File: src/rtl/data_plexer_arb_if.sv
// Handshake bundle between the channel sources, the arbitrating plexer and its consumer.
// The master modport belongs to the environment; the slave modport belongs to the plexer.
interface data_plexer_arb_if #(
    parameter int INPUT_WIDTH = 4,
    parameter int SEL         = 2
);
    localparam int N = 1 << SEL;

    logic [INPUT_WIDTH*N-1:0] data_in;
    logic [N-1:0]             in_valid;
    logic [N-1:0]             in_ready;
    logic [1:0]               mode;
    logic [SEL-1:0]           sel_ctrl;
    logic [INPUT_WIDTH-1:0]   data_out;
    logic                     out_valid;
    logic                     out_ready;
    logic [N-1:0]             data_en;
    logic [SEL-1:0]           grant_idx;

    modport master (
        output data_in, in_valid, mode, sel_ctrl, out_ready,
        input  in_ready, data_out, out_valid, data_en, grant_idx
    );

    modport slave (
        input  data_in, in_valid, mode, sel_ctrl, out_ready,
        output in_ready, data_out, out_valid, data_en, grant_idx
    );
endinterface

File: src/rtl/data_plexer_arb.sv
// Registered, handshaked N-way data plexer.
// Arbitration modes: manual select, fixed priority or round-robin. One output word is held at a time.
module data_plexer_arb #(
    parameter int INPUT_WIDTH = 4,
    parameter int SEL         = 2
) (
    input  logic                clk,
    input  logic                rst,
    data_plexer_arb_if.slave    bus
);
    localparam int N = 1 << SEL;

    localparam logic [1:0] MODE_MANUAL = 2'b00;
    localparam logic [1:0] MODE_FIXED  = 2'b01;

    // First requester at or above start, wrapping N-1 -> 0. Offsets wrap naturally in SEL bits.
    function automatic void pick_first(
        input  logic [N-1:0]   req,
        input  logic [SEL-1:0] start,
        output logic           found,
        output logic [SEL-1:0] idx
    );
        logic [SEL-1:0] cand;
        found = 1'b0;
        idx   = '0;
        for (int i = 0; i < N; i++) begin
            cand = start + SEL'(i);
            if (!found && req[cand]) begin
                found = 1'b1;
                idx   = cand;
            end
        end
    endfunction

    function automatic logic [N-1:0] onehot(input logic [SEL-1:0] idx);
        logic [N-1:0] v;
        v      = '0;
        v[idx] = 1'b1;
        return v;
    endfunction

    logic [INPUT_WIDTH-1:0] data_p0;
    logic [N-1:0]           en_p0;
    logic [SEL-1:0]         gidx_p0;
    logic                   vld_p0;
    logic [SEL-1:0]         rr_ptr;

    logic                   load_en;
    logic                   gnt_found;
    logic [SEL-1:0]         gnt;
    logic                   xfer;
    logic [INPUT_WIDTH-1:0] gnt_word;

    always_comb begin
        gnt_found = 1'b0;
        gnt       = '0;
        unique case (bus.mode)
            MODE_MANUAL: begin
                gnt_found = bus.in_valid[bus.sel_ctrl];
                gnt       = bus.sel_ctrl;
            end
            MODE_FIXED:  pick_first(bus.in_valid, '0, gnt_found, gnt);
            default:     pick_first(bus.in_valid, rr_ptr, gnt_found, gnt);
        endcase
    end

    // Accept only when the holding register is empty or draining this cycle.
    assign load_en  = !vld_p0 || bus.out_ready;
    assign xfer     = load_en && gnt_found && !rst;
    assign gnt_word = bus.data_in[gnt*INPUT_WIDTH +: INPUT_WIDTH];

    always_comb begin
        bus.in_ready = '0;
        if (xfer) begin
            bus.in_ready = onehot(gnt);
        end
    end

    // ---- stage p0: output holding register ----
    always_ff @(posedge clk or posedge rst) begin
        if (rst) begin
            vld_p0  <= 1'b0;
            en_p0   <= '0;
            data_p0 <= '0;
            gidx_p0 <= '0;
        end else if (xfer) begin
            vld_p0  <= 1'b1;
            en_p0   <= onehot(gnt);
            data_p0 <= gnt_word;
            gidx_p0 <= gnt;
        end else if (vld_p0 && bus.out_ready) begin
            vld_p0  <= 1'b0;
            en_p0   <= '0;
        end
    end

    // Pointer advances only on round-robin transfers, so it survives visits to other modes.
    always_ff @(posedge clk or posedge rst) begin
        if (rst) begin
            rr_ptr <= '0;
        end else if (xfer && bus.mode[1]) begin
            rr_ptr <= gnt + SEL'(1);
        end
    end

    assign bus.data_out  = data_p0;
    assign bus.out_valid = vld_p0;
    assign bus.data_en   = en_p0;
    assign bus.grant_idx = gidx_p0;
endmodule
File: src/flat_wrapper.sv
// flat-port wrapper written by rule: the top's interface ports become plain ports
module data_plexer_arb_flat 
#(
    parameter int INPUT_WIDTH = 4,
    parameter int SEL         = 2
)
  (clk, rst, bus_data_in, bus_in_valid, bus_mode, bus_sel_ctrl, bus_out_ready, bus_in_ready, bus_data_out, bus_out_valid, bus_data_en, bus_grant_idx);
  data_plexer_arb_if #(.INPUT_WIDTH(INPUT_WIDTH), .SEL(SEL)) bus_i ();
  input  logic clk;
  input  logic rst;
  input wire logic [$bits(bus_i.data_in)-1:0] bus_data_in;
  input wire logic [$bits(bus_i.in_valid)-1:0] bus_in_valid;
  input wire logic [$bits(bus_i.mode)-1:0] bus_mode;
  input wire logic [$bits(bus_i.sel_ctrl)-1:0] bus_sel_ctrl;
  input wire logic [$bits(bus_i.out_ready)-1:0] bus_out_ready;
  output wire logic [$bits(bus_i.in_ready)-1:0] bus_in_ready;
  output wire logic [$bits(bus_i.data_out)-1:0] bus_data_out;
  output wire logic [$bits(bus_i.out_valid)-1:0] bus_out_valid;
  output wire logic [$bits(bus_i.data_en)-1:0] bus_data_en;
  output wire logic [$bits(bus_i.grant_idx)-1:0] bus_grant_idx;
  assign bus_i.data_in = bus_data_in;
  assign bus_i.in_valid = bus_in_valid;
  assign bus_i.mode = bus_mode;
  assign bus_i.sel_ctrl = bus_sel_ctrl;
  assign bus_i.out_ready = bus_out_ready;
  assign bus_in_ready = bus_i.in_ready;
  assign bus_data_out = bus_i.data_out;
  assign bus_out_valid = bus_i.out_valid;
  assign bus_data_en = bus_i.data_en;
  assign bus_grant_idx = bus_i.grant_idx;
  data_plexer_arb #(.INPUT_WIDTH(INPUT_WIDTH), .SEL(SEL)) u_core (.clk(clk), .rst(rst), .bus(bus_i));
endmodule
File: config.mk
export PLATFORM = asap7
export DESIGN_NAME = data_plexer_arb_flat
export DESIGN_NICKNAME = d
export VERILOG_FILES = /design/src/rtl/data_plexer_arb_if.sv /design/src/rtl/data_plexer_arb.sv /design/src/flat_wrapper.sv
export SDC_FILE = /design/constraint.sdc
export NUM_CORES = 1
export LEC_CHECK = 0
export ABC_CLOCK_PERIOD_IN_PS = 500
export BUFFER_PORTS_ARGS = -buffer_cell BUFx2_ASAP7_75t_R
export CELL_PAD_IN_SITES_DETAIL_PLACEMENT = 1
export CELL_PAD_IN_SITES_GLOBAL_PLACEMENT = 1
export CORE_ASPECT_RATIO = 1.5
export CORE_UTILIZATION = 41
export CORNER = BC
export DETAILED_ROUTE_END_ITERATION = 10
export PLACE_DENSITY_LB_ADDON = 0.15
export SLEW_MARGIN = 20
export SYNTH_ARGS = -nofsm -noshare
export SYNTH_HDL_FRONTEND = slang
export SYNTH_SLANG_ARGS = --single-unit
File: constraint.sdc
# times in ps, capacitances in fF
create_clock -name clk -period 500 [get_ports clk]
set_clock_uncertainty 20 [all_clocks]
set_input_delay 75 -clock clk [delete_from_list [all_inputs] [get_ports clk]]
set_output_delay 75 -clock clk [all_outputs]
set_load 10 [all_outputs]
==> results of run 1 <==
[worst paths after layout]
kind                                             from                       to  slack (ps)
worst max-delay path                              rst          bus_in_ready[1]         134
min in group asynchronous                         rst  u_core.bus.grant_idx[1]          41
worst max register to register       u_core.rr_ptr[1]   u_core.bus.data_out[2]         249
worst min-delay path            u_core.bus.data_en[1]    u_core.bus.data_en[1]          19
worst min register to register  u_core.bus.data_en[1]    u_core.bus.data_en[1]          19
max in group asynchronous                         rst   u_core.bus.data_out[0]         400
[per-layer routing]
layer	GRT usage	share of wire	vias up
M5	0.03548	0.065	0
M1	-	-	498
M2	0.1235	0.35	673
M7	0	0	-
M3	0.1463	0.53	55
M4	0.01950	0.056	23
M6	0	0	0
[sequential cells by signal, summed over array words and instances, names as in the netlist]
register	flops
u_core.bus.data_en	4
u_core.bus.data_out	4
u_core.bus.grant_idx	2
u_core.rr_ptr	2
u_core.bus.out_valid	1
[power breakdown]
group          internal (µW)  leakage, µW  total (µW)  switching (µW)
combinational           39.1      0.00708         105            66.1
sequential              47.7      0.00152        56.5            8.72
clock                   10.6     0.000174        22.9            12.2
[critical path, cell delays in order]
cell	delay, ps
BUFx2	11
INVx1	38
OAI21x1	17
AOI211x1	25
OAI21x1	25
OR2x2	36
NOR2x1	10
BUFx2	28
[layout make-up]
cell class,instances,share of cell area
Sequential cell,13,0.2507
Multi-Input combinational cell,76,0.4280
Tap cell,54,0.08012
Timing Repair Buffer,41,0.1521
Inverter,20,0.04525
Tie cell,13,0.02893
Clock buffer,4,0.01484
[Yosys cell counts]
cell,number,share of area
OR2x2,2,0.012
OA222x2,1,0.012
OR4x1,1,0.0068
AO221x1,1,0.0097
XNOR2x2,1,0.011
INVx2,1,0.0039
AOI211x1,1,0.012
NOR2x1,3,0.018
OA211x2,12,0.093
NOR3x1,1,0.011
AND3x1,4,0.023
BUFx6f,2,0.019
AND2x2,1,0.0058
AO21x1,17,0.099
OA221x2,4,0.062
INVx1,19,0.056
AND4x1,1,0.0068
BUFx2,2,0.0097
OAI22x1,4,0.039
OAI21x1,3,0.023
NAND2x1,12,0.070
TIEHIx1,1,0.0029
DFFASRHQNx1,13,0.33
OA21x2,7,0.048
BUFx3,3,0.018
[metrics by stage]
stage	total power [µW]	worst slack, ps	cells	cell area (µm²)
floorplan	144.3	164.5	129	15.50
global placement	161.6	138.7	217	19.36
detailed placement	162.9	133.0	217	19.36
CTS	185.7	133.0	221	19.65
global route	189.9	125.1	221	19.65
finish	184.6	133.7	221	19.65
[kinds of logic after synthesis]
family / count (synthesis)
AO/OA/AOI/OAI: 50
XOR/XNOR: 1
buffers and inverters: 27
flip-flops: 13
other: 1
AND/OR/NAND/NOR: 25
==> out/results.md, run 1 <==
| Item | Value |
|:---|:---|
| Detail Route M3 WL | 189 µm |
| Vias in the first global route | 1,267 |
| Post-synthesis xor/xnor area fraction | 0.01071 |
| Total overflow reported by the global router | 0 |
| Total of flip-flops plus latches after synthesis | 13 |
| Number of design rule violations left after detail routing | 0 |
| Worst-case headroom to the max-slew limit | 0.7060 |
| Data arrival time of the worst path | 271 ps |
| Number of buffers created by CTS | 3 |
| Die Area | 65.19 µm² |
| Area fraction in and, or, nand and nor cells after synthesis | 0.1529 |
| Slew of the pin with the lowest slew margin | 94.07 ps |
| Combinational family with the most area after synthesis | compound AO/OA/AOI/OAI gates |
| Slew Viols, Final | 0 |
| Period Utilization, post-route | 0.7326 |
| Count of standard-cell rows | 27 |
| Required time of the critical path | 405 ps |
| Adder and majority cell fraction of the synthesized area | 0 |
| Maximum count of clock buffers along a single path | 2 |
| Classification of the worst-slack hold path | flop to flop |
| HPWL reported at the end of detailed placement | 303.7 µm |
| Power density cells | 9390 nW/µm² |
| Clock-pin slew on the worst setup and hold paths | 16 ps |
| RSZ-0062 raised after global routing | false |
| Maximum number of pins on one net before global-route repair | 16 |
| Number of filler cells placed in the layout | 286 |
| Number of nets in the final layout | 195 |
| Routability cong. | 0.4915 |
| Count of port buffers added during placement | 41 |
| Most frequent cells in the layout | BUFx2 (45), INVx1 (19), AO21x1 (17) |
| Cell leakage power | 0.008776 µW |
| Wire length of the first global-routing pass | 573 µm |
| Shortest clock period the worst path allows after layout | 366.3 ps |
| Cell chosen for the clock root | BUFx2 |
| Post-CTS sizing | 0 |
| Number of iterations in the first detailed-routing pass | 4 |
| Yosys Warn Count | 1 |
| Area of the mapped netlist | 14.97 µm² |
| DR WL/cell | 1.611 µm |
| Share of the synthesized area in compound gates (AO/OA/AOI/OAI) | 0.3982 |
| Mean post-synth cell area | 0.1280 µm² |
| Core area | 35.43 µm² |
| Final setup violating endpoints | 0 |
| Multi-input combinational cell area | 8.413 µm² |
| Synth Instances | 117 |
| Post-CTS Setup Bufs | 0 |
| Cell depth of the worst min-delay path | 1 |
| Boundary Pins | 42 |
| Total vias in the final route | 1,249 |
| Kind of launch point of the worst setup path | input pin |
| Setup_tns | 0 ps |
| Post-layout utilization of the core | 0.5547 |
| Final Hold Vio Count | 0 |
| Routed via count divided by cell count | 5.652 |
| Height of the chip | 9.401 µm |
| Total wirelength of the detailed-routed design | 356 µm |
| Antenna Diode Count | 0 |
| Layout-stage area growth over the synthesis result | 31.25% |
| Max H-tree Level | 1 |
| Total area of sequential cells | 4.928 µm² |
| Outcome | finished clean |
| Hold-fix buffers, CTS | 0 |
| Ratio of cells with drive above 1 in the final layout | 0.4431 |
| M4 routed wirelength | 20 µm |
| Count of nets left with antenna violations after detail routing | 0 |
| Most common cell after layout, fill and taps aside | BUFx2 |
| Wire length on M2 | 123 µm |
| Fin Hold WS | 18.58 ps |
| Initial DRC count | 32 |
| Horizontal extent of the die | 6.934 µm |
| TritonCTS clock tree | built |
| Sequential-to-total area share from yosys stat | 0.3291 |
| Register-to-Register Path Depth | 6 |
| Starting Density | 0.4226 |
| Maximum VDD drop | 2757 µV |
| Clock network latency to the later pin of the worst-skew pair | 30 ps |
| Global-route total usage across every layer | 0.06720 |
| Setup crit end kind | output port |
| Sink Count | 13 |
| Max-cap violations | 0 |
| Library cells used by synthesis | 25 |
| Fmax | 2730 MHz |
| Maximum fanout count along the critical path | 14 |
| Classification of the worst setup path | input pin to output port |
No activity file was read; power rests on OpenSTA's default activity.
==> run 2: changes to the inputs <==
ABC_CLOCK_PERIOD_IN_PS = 370   (was 500)
CORE_UTILIZATION = 38   (was 41)
clock period = 370 ps   (was 500 ps; I/O delays follow)
==> out/results.md, run 2 (synthesis results as in run 1) <==
| Item | Value | Change |
|:---|:---|:---|
| Outcome | finished clean | unchanged |
| Post-CTS sizing | 0 | unchanged |
| HPWL reported at the end of detailed placement | 308.8 µm | was 303.7 µm |
| Global-route total usage across every layer | 0.06982 | was 0.06720 |
| Cell leakage power | 0.008908 µW | was 0.008776 µW |
| Routed via count divided by cell count | 5.498 | was 5.652 |
| Fmax | 3178 MHz |  |
| Total overflow reported by the global router | 0 | unchanged |
| Power density cells | 12,640 nW/µm² | was 9390 nW/µm² |
| Cell chosen for the clock root | BUFx2 | unchanged |
| Die Area | 69.03 µm² | was 65.19 µm² |
| Maximum VDD drop | 4075 µV | was 2757 µV |
| Starting Density | 0.3902 | was 0.4226 |
| R2R setup slack | 115 ps | was 249 ps |
| Multi-input combinational cell area | 8.413 µm² | unchanged |
| Layout-stage area growth over the synthesis result | 32.81% | was 31.25% |
| Shortest clock period the worst path allows after layout | 314.6 ps |  |
| Height of the chip | 9.688 µm | was 9.401 µm |
| Number of iterations in the first detailed-routing pass | 3 | was 4 |
| Final Hold Vio Count | 0 | unchanged |
| Reg-to-Reg Start | u_core.rr_ptr[1] | unchanged |
| Number of filler cells placed in the layout | 303 | was 286 |
| Slew Viols, Final | 0 | unchanged |
| Vias in the first global route | 1,329 | was 1,267 |
| Count of standard-cell rows | 28 | was 27 |
| Core area | 38.37 µm² | was 35.43 µm² |
| Initial DRC count | 40 | was 32 |
| Classification of the worst-slack hold path | flop to flop | unchanged |
| Boundary Pins | 42 | unchanged |
| Total vias in the final route | 1,237 | was 1,249 |
| Data arrival time of the worst path | 239 ps | was 271 ps |
| Maximum fanout count along the critical path | 9 | was 14 |
| Horizontal extent of the die | 7.125 µm | was 6.934 µm |
| Worst min-delay path startpoint | u_core.bus.data_en[0] | was u_core.bus.data_en[1] |
| Clock network latency to the later pin of the worst-skew pair | 31 ps | was 30 ps |
| Max H-tree Level | 1 | unchanged |
| Number of nets in the final layout | 197 | was 195 |
| Post-CTS Setup Bufs | 0 | unchanged |
| Required time of the critical path | 295 ps | was 405 ps |
| Period Utilization, post-route | 0.8503 |  |
| Antenna Diode Count | 0 | unchanged |
| Worst-case headroom to the max-slew limit | 0.8394 | was 0.7060 |
| Final setup violating endpoints | 0 | unchanged |
| Count of port buffers added during placement | 41 | unchanged |
| Clock-pin slew on the worst setup and hold paths | 18 ps | was 16 ps |
| Worst Slack Setup Final | 55.38 ps | was 133.7 ps |
| DR WL/cell | 1.622 µm | was 1.611 µm |
| Max-cap violations | 0 | unchanged |
| Count of nets left with antenna violations after detail routing | 0 | unchanged |
| Endpoint of the worst register-to-register path | u_core.bus.data_out[2] | unchanged |
| Total area of sequential cells | 4.928 µm² | unchanged |
| Worst min-delay path endpoint | u_core.bus.data_en[0] | was u_core.bus.data_en[1] |
| Slew of the pin with the lowest slew margin | 51.39 ps | was 94.07 ps |
| Most common cell after layout, fill and taps aside | BUFx2 | unchanged |
| Number of design rule violations left after detail routing | 0 | unchanged |
| Classification of the worst setup path | flop to output port | was input pin to output port |
| Hold-fix buffers, CTS | 0 | unchanged |
| Most frequent cells in the layout | BUFx2 (45), INVx1 (19), AO21x1 (17) | unchanged |
| Maximum number of pins on one net before global-route repair | 14 | was 16 |
| Kind of launch point of the worst setup path | flop | was input pin |
| Total wirelength of the detailed-routed design | 365 µm | was 356 µm |
| Wire length of the first global-routing pass | 595 µm | was 573 µm |
| Setup crit end kind | output port | unchanged |
| TritonCTS clock tree | built | unchanged |
| Maximum count of clock buffers along a single path | 2 | unchanged |
| Sink Count | 13 | unchanged |
| Worst-case setup slack after placement | 55.43 ps | was 133.0 ps |
| Setup_tns | 0 ps | unchanged |
| RSZ-0062 raised after global routing | false | unchanged |
| Ratio of cells with drive above 1 in the final layout | 0.4497 | was 0.4431 |
| Number of buffers created by CTS | 3 | unchanged |
| Register-to-Register Path Depth | 7 | was 6 |
| Cell depth of the worst min-delay path | 1 | unchanged |
| Routability cong. | 0.5293 | was 0.4915 |
## run 2: changes by cell type in the layout (fill, tap and decap cells not counted)
cell	before	now
BUFx3	0	2
## run 2: layout make-up
| cell class | count | share of cell area |
|---|---|---|
| timing repair buffer | 43 | 0.1591 |
| multi-input combinational | 76 | 0.4230 |
| inverter | 20 | 0.04472 |
| sequential | 13 | 0.2478 |
| tie | 13 | 0.02859 |
| tap | 56 | 0.08211 |
| clock buffer | 4 | 0.01466 |
## run 2: per-stage QoR
step | area (µm²) | power [µW] | cells | hold slack, ps | utilization
floorplan | 15.50 | 194.9 | 129 | 17.39 | -
CTS | 19.89 | 253.4 | 225 | 19.09 | 0.5182
finish | 19.89 | 251.3 | 225 | 19.23 | 0.5182
detailed placement | 19.60 | 221.8 | 221 | 18.88 | 0.5106
global route | 19.89 | 260.2 | 225 | 20.94 | 0.5182
global placement | 19.60 | 220.3 | 221 | 18.57 | 0.5106
## run 2: worst max-delay path, cell delays in order, from the launching register on
cell	delay [ps]
DFFASRHQNx1	58
OA211x2	28
OA211x2	22
AO21x1	26
OR2x2	32
NOR2x1	11
BUFx2	27
## run 2: how the worst max path moves through the flow
stage,from,end,cells after the start
after floorplan,rst,bus_in_ready[0],7
after global placement,bus_mode[1],bus_in_ready[0],8
after detailed placement,bus_mode[1],bus_in_ready[0],8
after CTS,u_core.rr_ptr[1],bus_in_ready[0],6
after global routing,u_core.rr_ptr[1],bus_in_ready[0],6
final,u_core.rr_ptr[1],bus_in_ready[0],6
## run 2: report_power, final
| group | switching (µW) | internal [µW] | total [µW] |
|---|---|---|---|
| clock | 17.8 | 14.4 | 32.1 |
| combinational | 89.2 | 53.8 | 143 |
| sequential | 11.7 | 64.4 | 76.1 |
| total | 119 | 133 | 251 |
## run 2: layer usage
layer	track usage	vias to the layer above	wire, µm
M1	-	502	-
M5	0.04451	0	27
M6	0	0	0
M2	0.1205	650	121
M4	0.02068	24	28
M7	0	-	0
M3	0.1524	61	187
==> run 3: changes to the inputs <==
CORE_MARGIN = 1.2   (was unset)
CORE_UTILIZATION = 39   (was 38)
CTS_BUF_LIST = BUFx4_ASAP7_75t_R BUFx8_ASAP7_75t_R   (was unset)
SKIP_LAST_GASP = 1   (was unset)
==> out/results.md, run 3 (synthesis results as in run 1) <==
| Item | Value | Change |
|:---|:---|:---|
| Slew of the pin with the lowest slew margin | 54.23 ps | was 51.39 ps |
| Count of standard-cell rows | 27 | was 28 |
| Count of nets left with antenna violations after detail routing | 0 | unchanged |
| Post-CTS sizing | 0 | unchanged |
| Combinational fraction of design power | 0.545 | was 0.569 |
| Antenna Diode Count | 0 | unchanged |
| Die Area | 74.51 µm² | was 69.03 µm² |
| Boundary Pins | 42 | unchanged |
| TritonCTS clock tree | built | unchanged |
| RSZ-0062 raised after global routing | false | unchanged |
| Cell Chain, Critical Path | OA211x2 -> OA211x2 -> AO21x1 -> OR2x2 -> NOR2x1 -> BUFx2 | unchanged |
| Post-route cell area | 19.95 µm² | was 19.89 µm² |
| Wire length of the first global-routing pass | 619 µm | was 595 µm |
| Total wirelength of the detailed-routed design | 368 µm | was 365 µm |
| Maximum count of clock buffers along a single path | 2 | unchanged |
| Initial DRC count | 11 | was 40 |
| Internal power | 144.2 µW | was 132.6 µW |
| Worst path max stage delay | 57 ps | was 58 ps |
| R2R setup slack | 119 ps | was 115 ps |
| Slew Viols, Final | 0 | unchanged |
| Height of the chip | 9.989 µm | was 9.688 µm |
| Max-cap violations | 0 | unchanged |
| Number of nets in the final layout | 197 | unchanged |
| Starting Density | 0.4135 | was 0.3902 |
| Register-to-Register Path Depth | 7 | unchanged |
| Final setup violating endpoints | 0 | unchanged |
| Total vias in the final route | 1,247 | was 1,237 |
| Worst-case setup slack after placement | 56.47 ps | was 55.43 ps |
| Count of port buffers added during placement | 41 | unchanged |
| Cell chosen for the clock root | BUFx4 | was BUFx2 |
| Maximum number of pins on one net before global-route repair | 14 | unchanged |
| Horizontal extent of the die | 7.459 µm | was 7.125 µm |
| Layout-stage area growth over the synthesis result | 33.20% | was 32.81% |
| Switching fraction of total power | 0.4513 | was 0.4722 |
| Kind of launch point of the worst setup path | flop | unchanged |
| Vias in the first global route | 1,382 | was 1,329 |
| P_sw | 118.6 µW | about the same |
| Clock-pin slew on the worst setup and hold paths | 13 ps | was 18 ps |
| Reg-to-Reg Start | u_core.rr_ptr[1] | unchanged |
| Fmax | 3144 MHz | was 3178 MHz |
| Launching instance or port of the critical path | u_core.rr_ptr[1] | unchanged |
| Classification of the worst setup path | flop to output port | unchanged |
| Period Utilization, post-route | 0.8597 | was 0.8503 |
| HPWL reported at the end of detailed placement | 321.9 µm | was 308.8 µm |
| Number of design rule violations left after detail routing | 0 | unchanged |
| Max H-tree Level | 1 | unchanged |
| Routed via count divided by cell count | 5.592 | was 5.498 |
| Total overflow reported by the global router | 0 | unchanged |
| Fin Hold WS | 17.49 ps | was 19.23 ps |
| DR WL/cell | 1.650 µm | was 1.622 µm |
| Maximum VDD drop | 3491 µV | was 4075 µV |
| Master of the slowest instance on the critical path | DFFASRHQNx1 | unchanged |
| Capturing element of the worst setup path | bus_in_ready[0] | unchanged |
| Worst-case headroom to the max-slew limit | 0.8305 | was 0.8394 |
| Power density cells | 13,170 nW/µm² | was 12,640 nW/µm² |
| Post-layout utilization of the core | 0.5507 | was 0.5182 |
| Most frequent cells in the layout | BUFx2 (41), INVx1 (19), AO21x1 (17) | was BUFx2 (45), INVx1 (19), AO21x1 (17) |
| Routability cong. | 0.4721 | was 0.5293 |
| Outcome | finished clean | unchanged |
| Hold-fix buffers, CTS | 0 | unchanged |
| Number of buffers created by CTS | 3 | unchanged |
| Post-CTS Setup Bufs | 0 | unchanged |
| Critical path's most frequent cell | OA211x2 | unchanged |
| Required time of the critical path | 295 ps | about the same |
| Final Hold Vio Count | 0 | unchanged |
| Ratio of cells with drive above 1 in the final layout | 0.4497 | unchanged |
| Worst Slack Setup Final | 51.91 ps | was 55.38 ps |
| Clock power share | 0.164 | was 0.128 |
| Most common cell after layout, fill and taps aside | BUFx2 | unchanged |
| Clock network latency to the later pin of the worst-skew pair | 36 ps | was 31 ps |
| Maximum fanout count along the critical path | 9 | unchanged |
| Classification of the worst-slack hold path | input pin to asynchronous set/reset pin | was flop to flop |
| Core area | 36.22 µm² | was 38.37 µm² |
| Endpoint of the worst register-to-register path | u_core.bus.data_out[3] | was u_core.bus.data_out[2] |
| Cell area after placement | 19.54 µm² | was 19.60 µm² |
| Cell leakage power | 0.009038 µW | was 0.008908 µW |
| Number of iterations in the first detailed-routing pass | 3 | unchanged |
| Part of the power in registers | 0.291 | was 0.303 |
| Sink Count | 13 | unchanged |
| Data arrival time of the worst path | 243 ps | was 239 ps |
| Setup crit end kind | output port | unchanged |
| Shortest clock period the worst path allows after layout | 318.1 ps | was 314.6 ps |
| Global-route total usage across every layer | 0.06277 | was 0.06982 |
| Setup_tns | 0 ps | unchanged |
==> run 3: cell count changes in the layout (fill, tap and decap cells not counted) <==
| cell | before | now |
|---|---|---|
| BUFx2 | 45 | 41 |
| BUFx4 | 0 | 4 |
==> run 3: how the worst min path moves through the flow <==
stage	slack [ps]	to	startpoint	depth (start not counted)
after floorplan	17	u_core.bus.data_en[0]	u_core.bus.data_en[0]	1
after global placement	18	u_core.bus.data_en[0]	u_core.bus.data_en[0]	1
after detailed placement	19	u_core.bus.data_en[3]	u_core.bus.data_en[3]	1
after CTS	18	u_core.rr_ptr[0]	rst	3
after global routing	19	u_core.rr_ptr[0]	rst	3
final	17	u_core.rr_ptr[0]	rst	3
==> run 3: power by group through the flow <==
stage / combinational (µW) / sequential [µW] / clock (µW)
finish: 143 / 76.5 / 43.1
global route: 149 / 77.5 / 45.2
CTS: 144 / 76.6 / 43.1
detailed placement: 144 / 77.5 / 0
global placement: 143 / 77.3 / 0
floorplan: 119 / 75.8 / 0
==> run 3: worst max-delay path: cells and delay by family, from the launching register on <==
family,cells,cell delay [ps]
and+or+nand+nor,2,43
buffers and inverters,1,27
DFF,1,57
AOI/OAI and AO/OA,3,76
==> run 3: final cells by class <==
cell class | count | area, µm²
Sequential cell | 13 | 4.928
Fill cell | 292 | 16.27
Tap cell | 54 | 1.575
Inverter | 20 | 0.8894
Clock buffer | 4 | 0.4082
Tie cell | 13 | 0.5686
Timing Repair Buffer | 43 | 3.164
Multi-Input combinational cell | 76 | 8.413
==> run 3: per-layer routing <==
metal	share of wire	GRT usage	wire length (µm)
M6	0	0	0
M7	0	0	0
M5	0.082	0.04251	30
M4	0.063	0.01302	23
M3	0.51	0.1365	186
M2	0.35	0.1132	127
==> run 3: through the flow <==
stage	std cells	power, µW
after floorplan	129	194.9
after global placement	219	220.1
after detailed placement	219	221.9
after CTS	223	264.0
after global routing	223	271.9
final	223	262.8
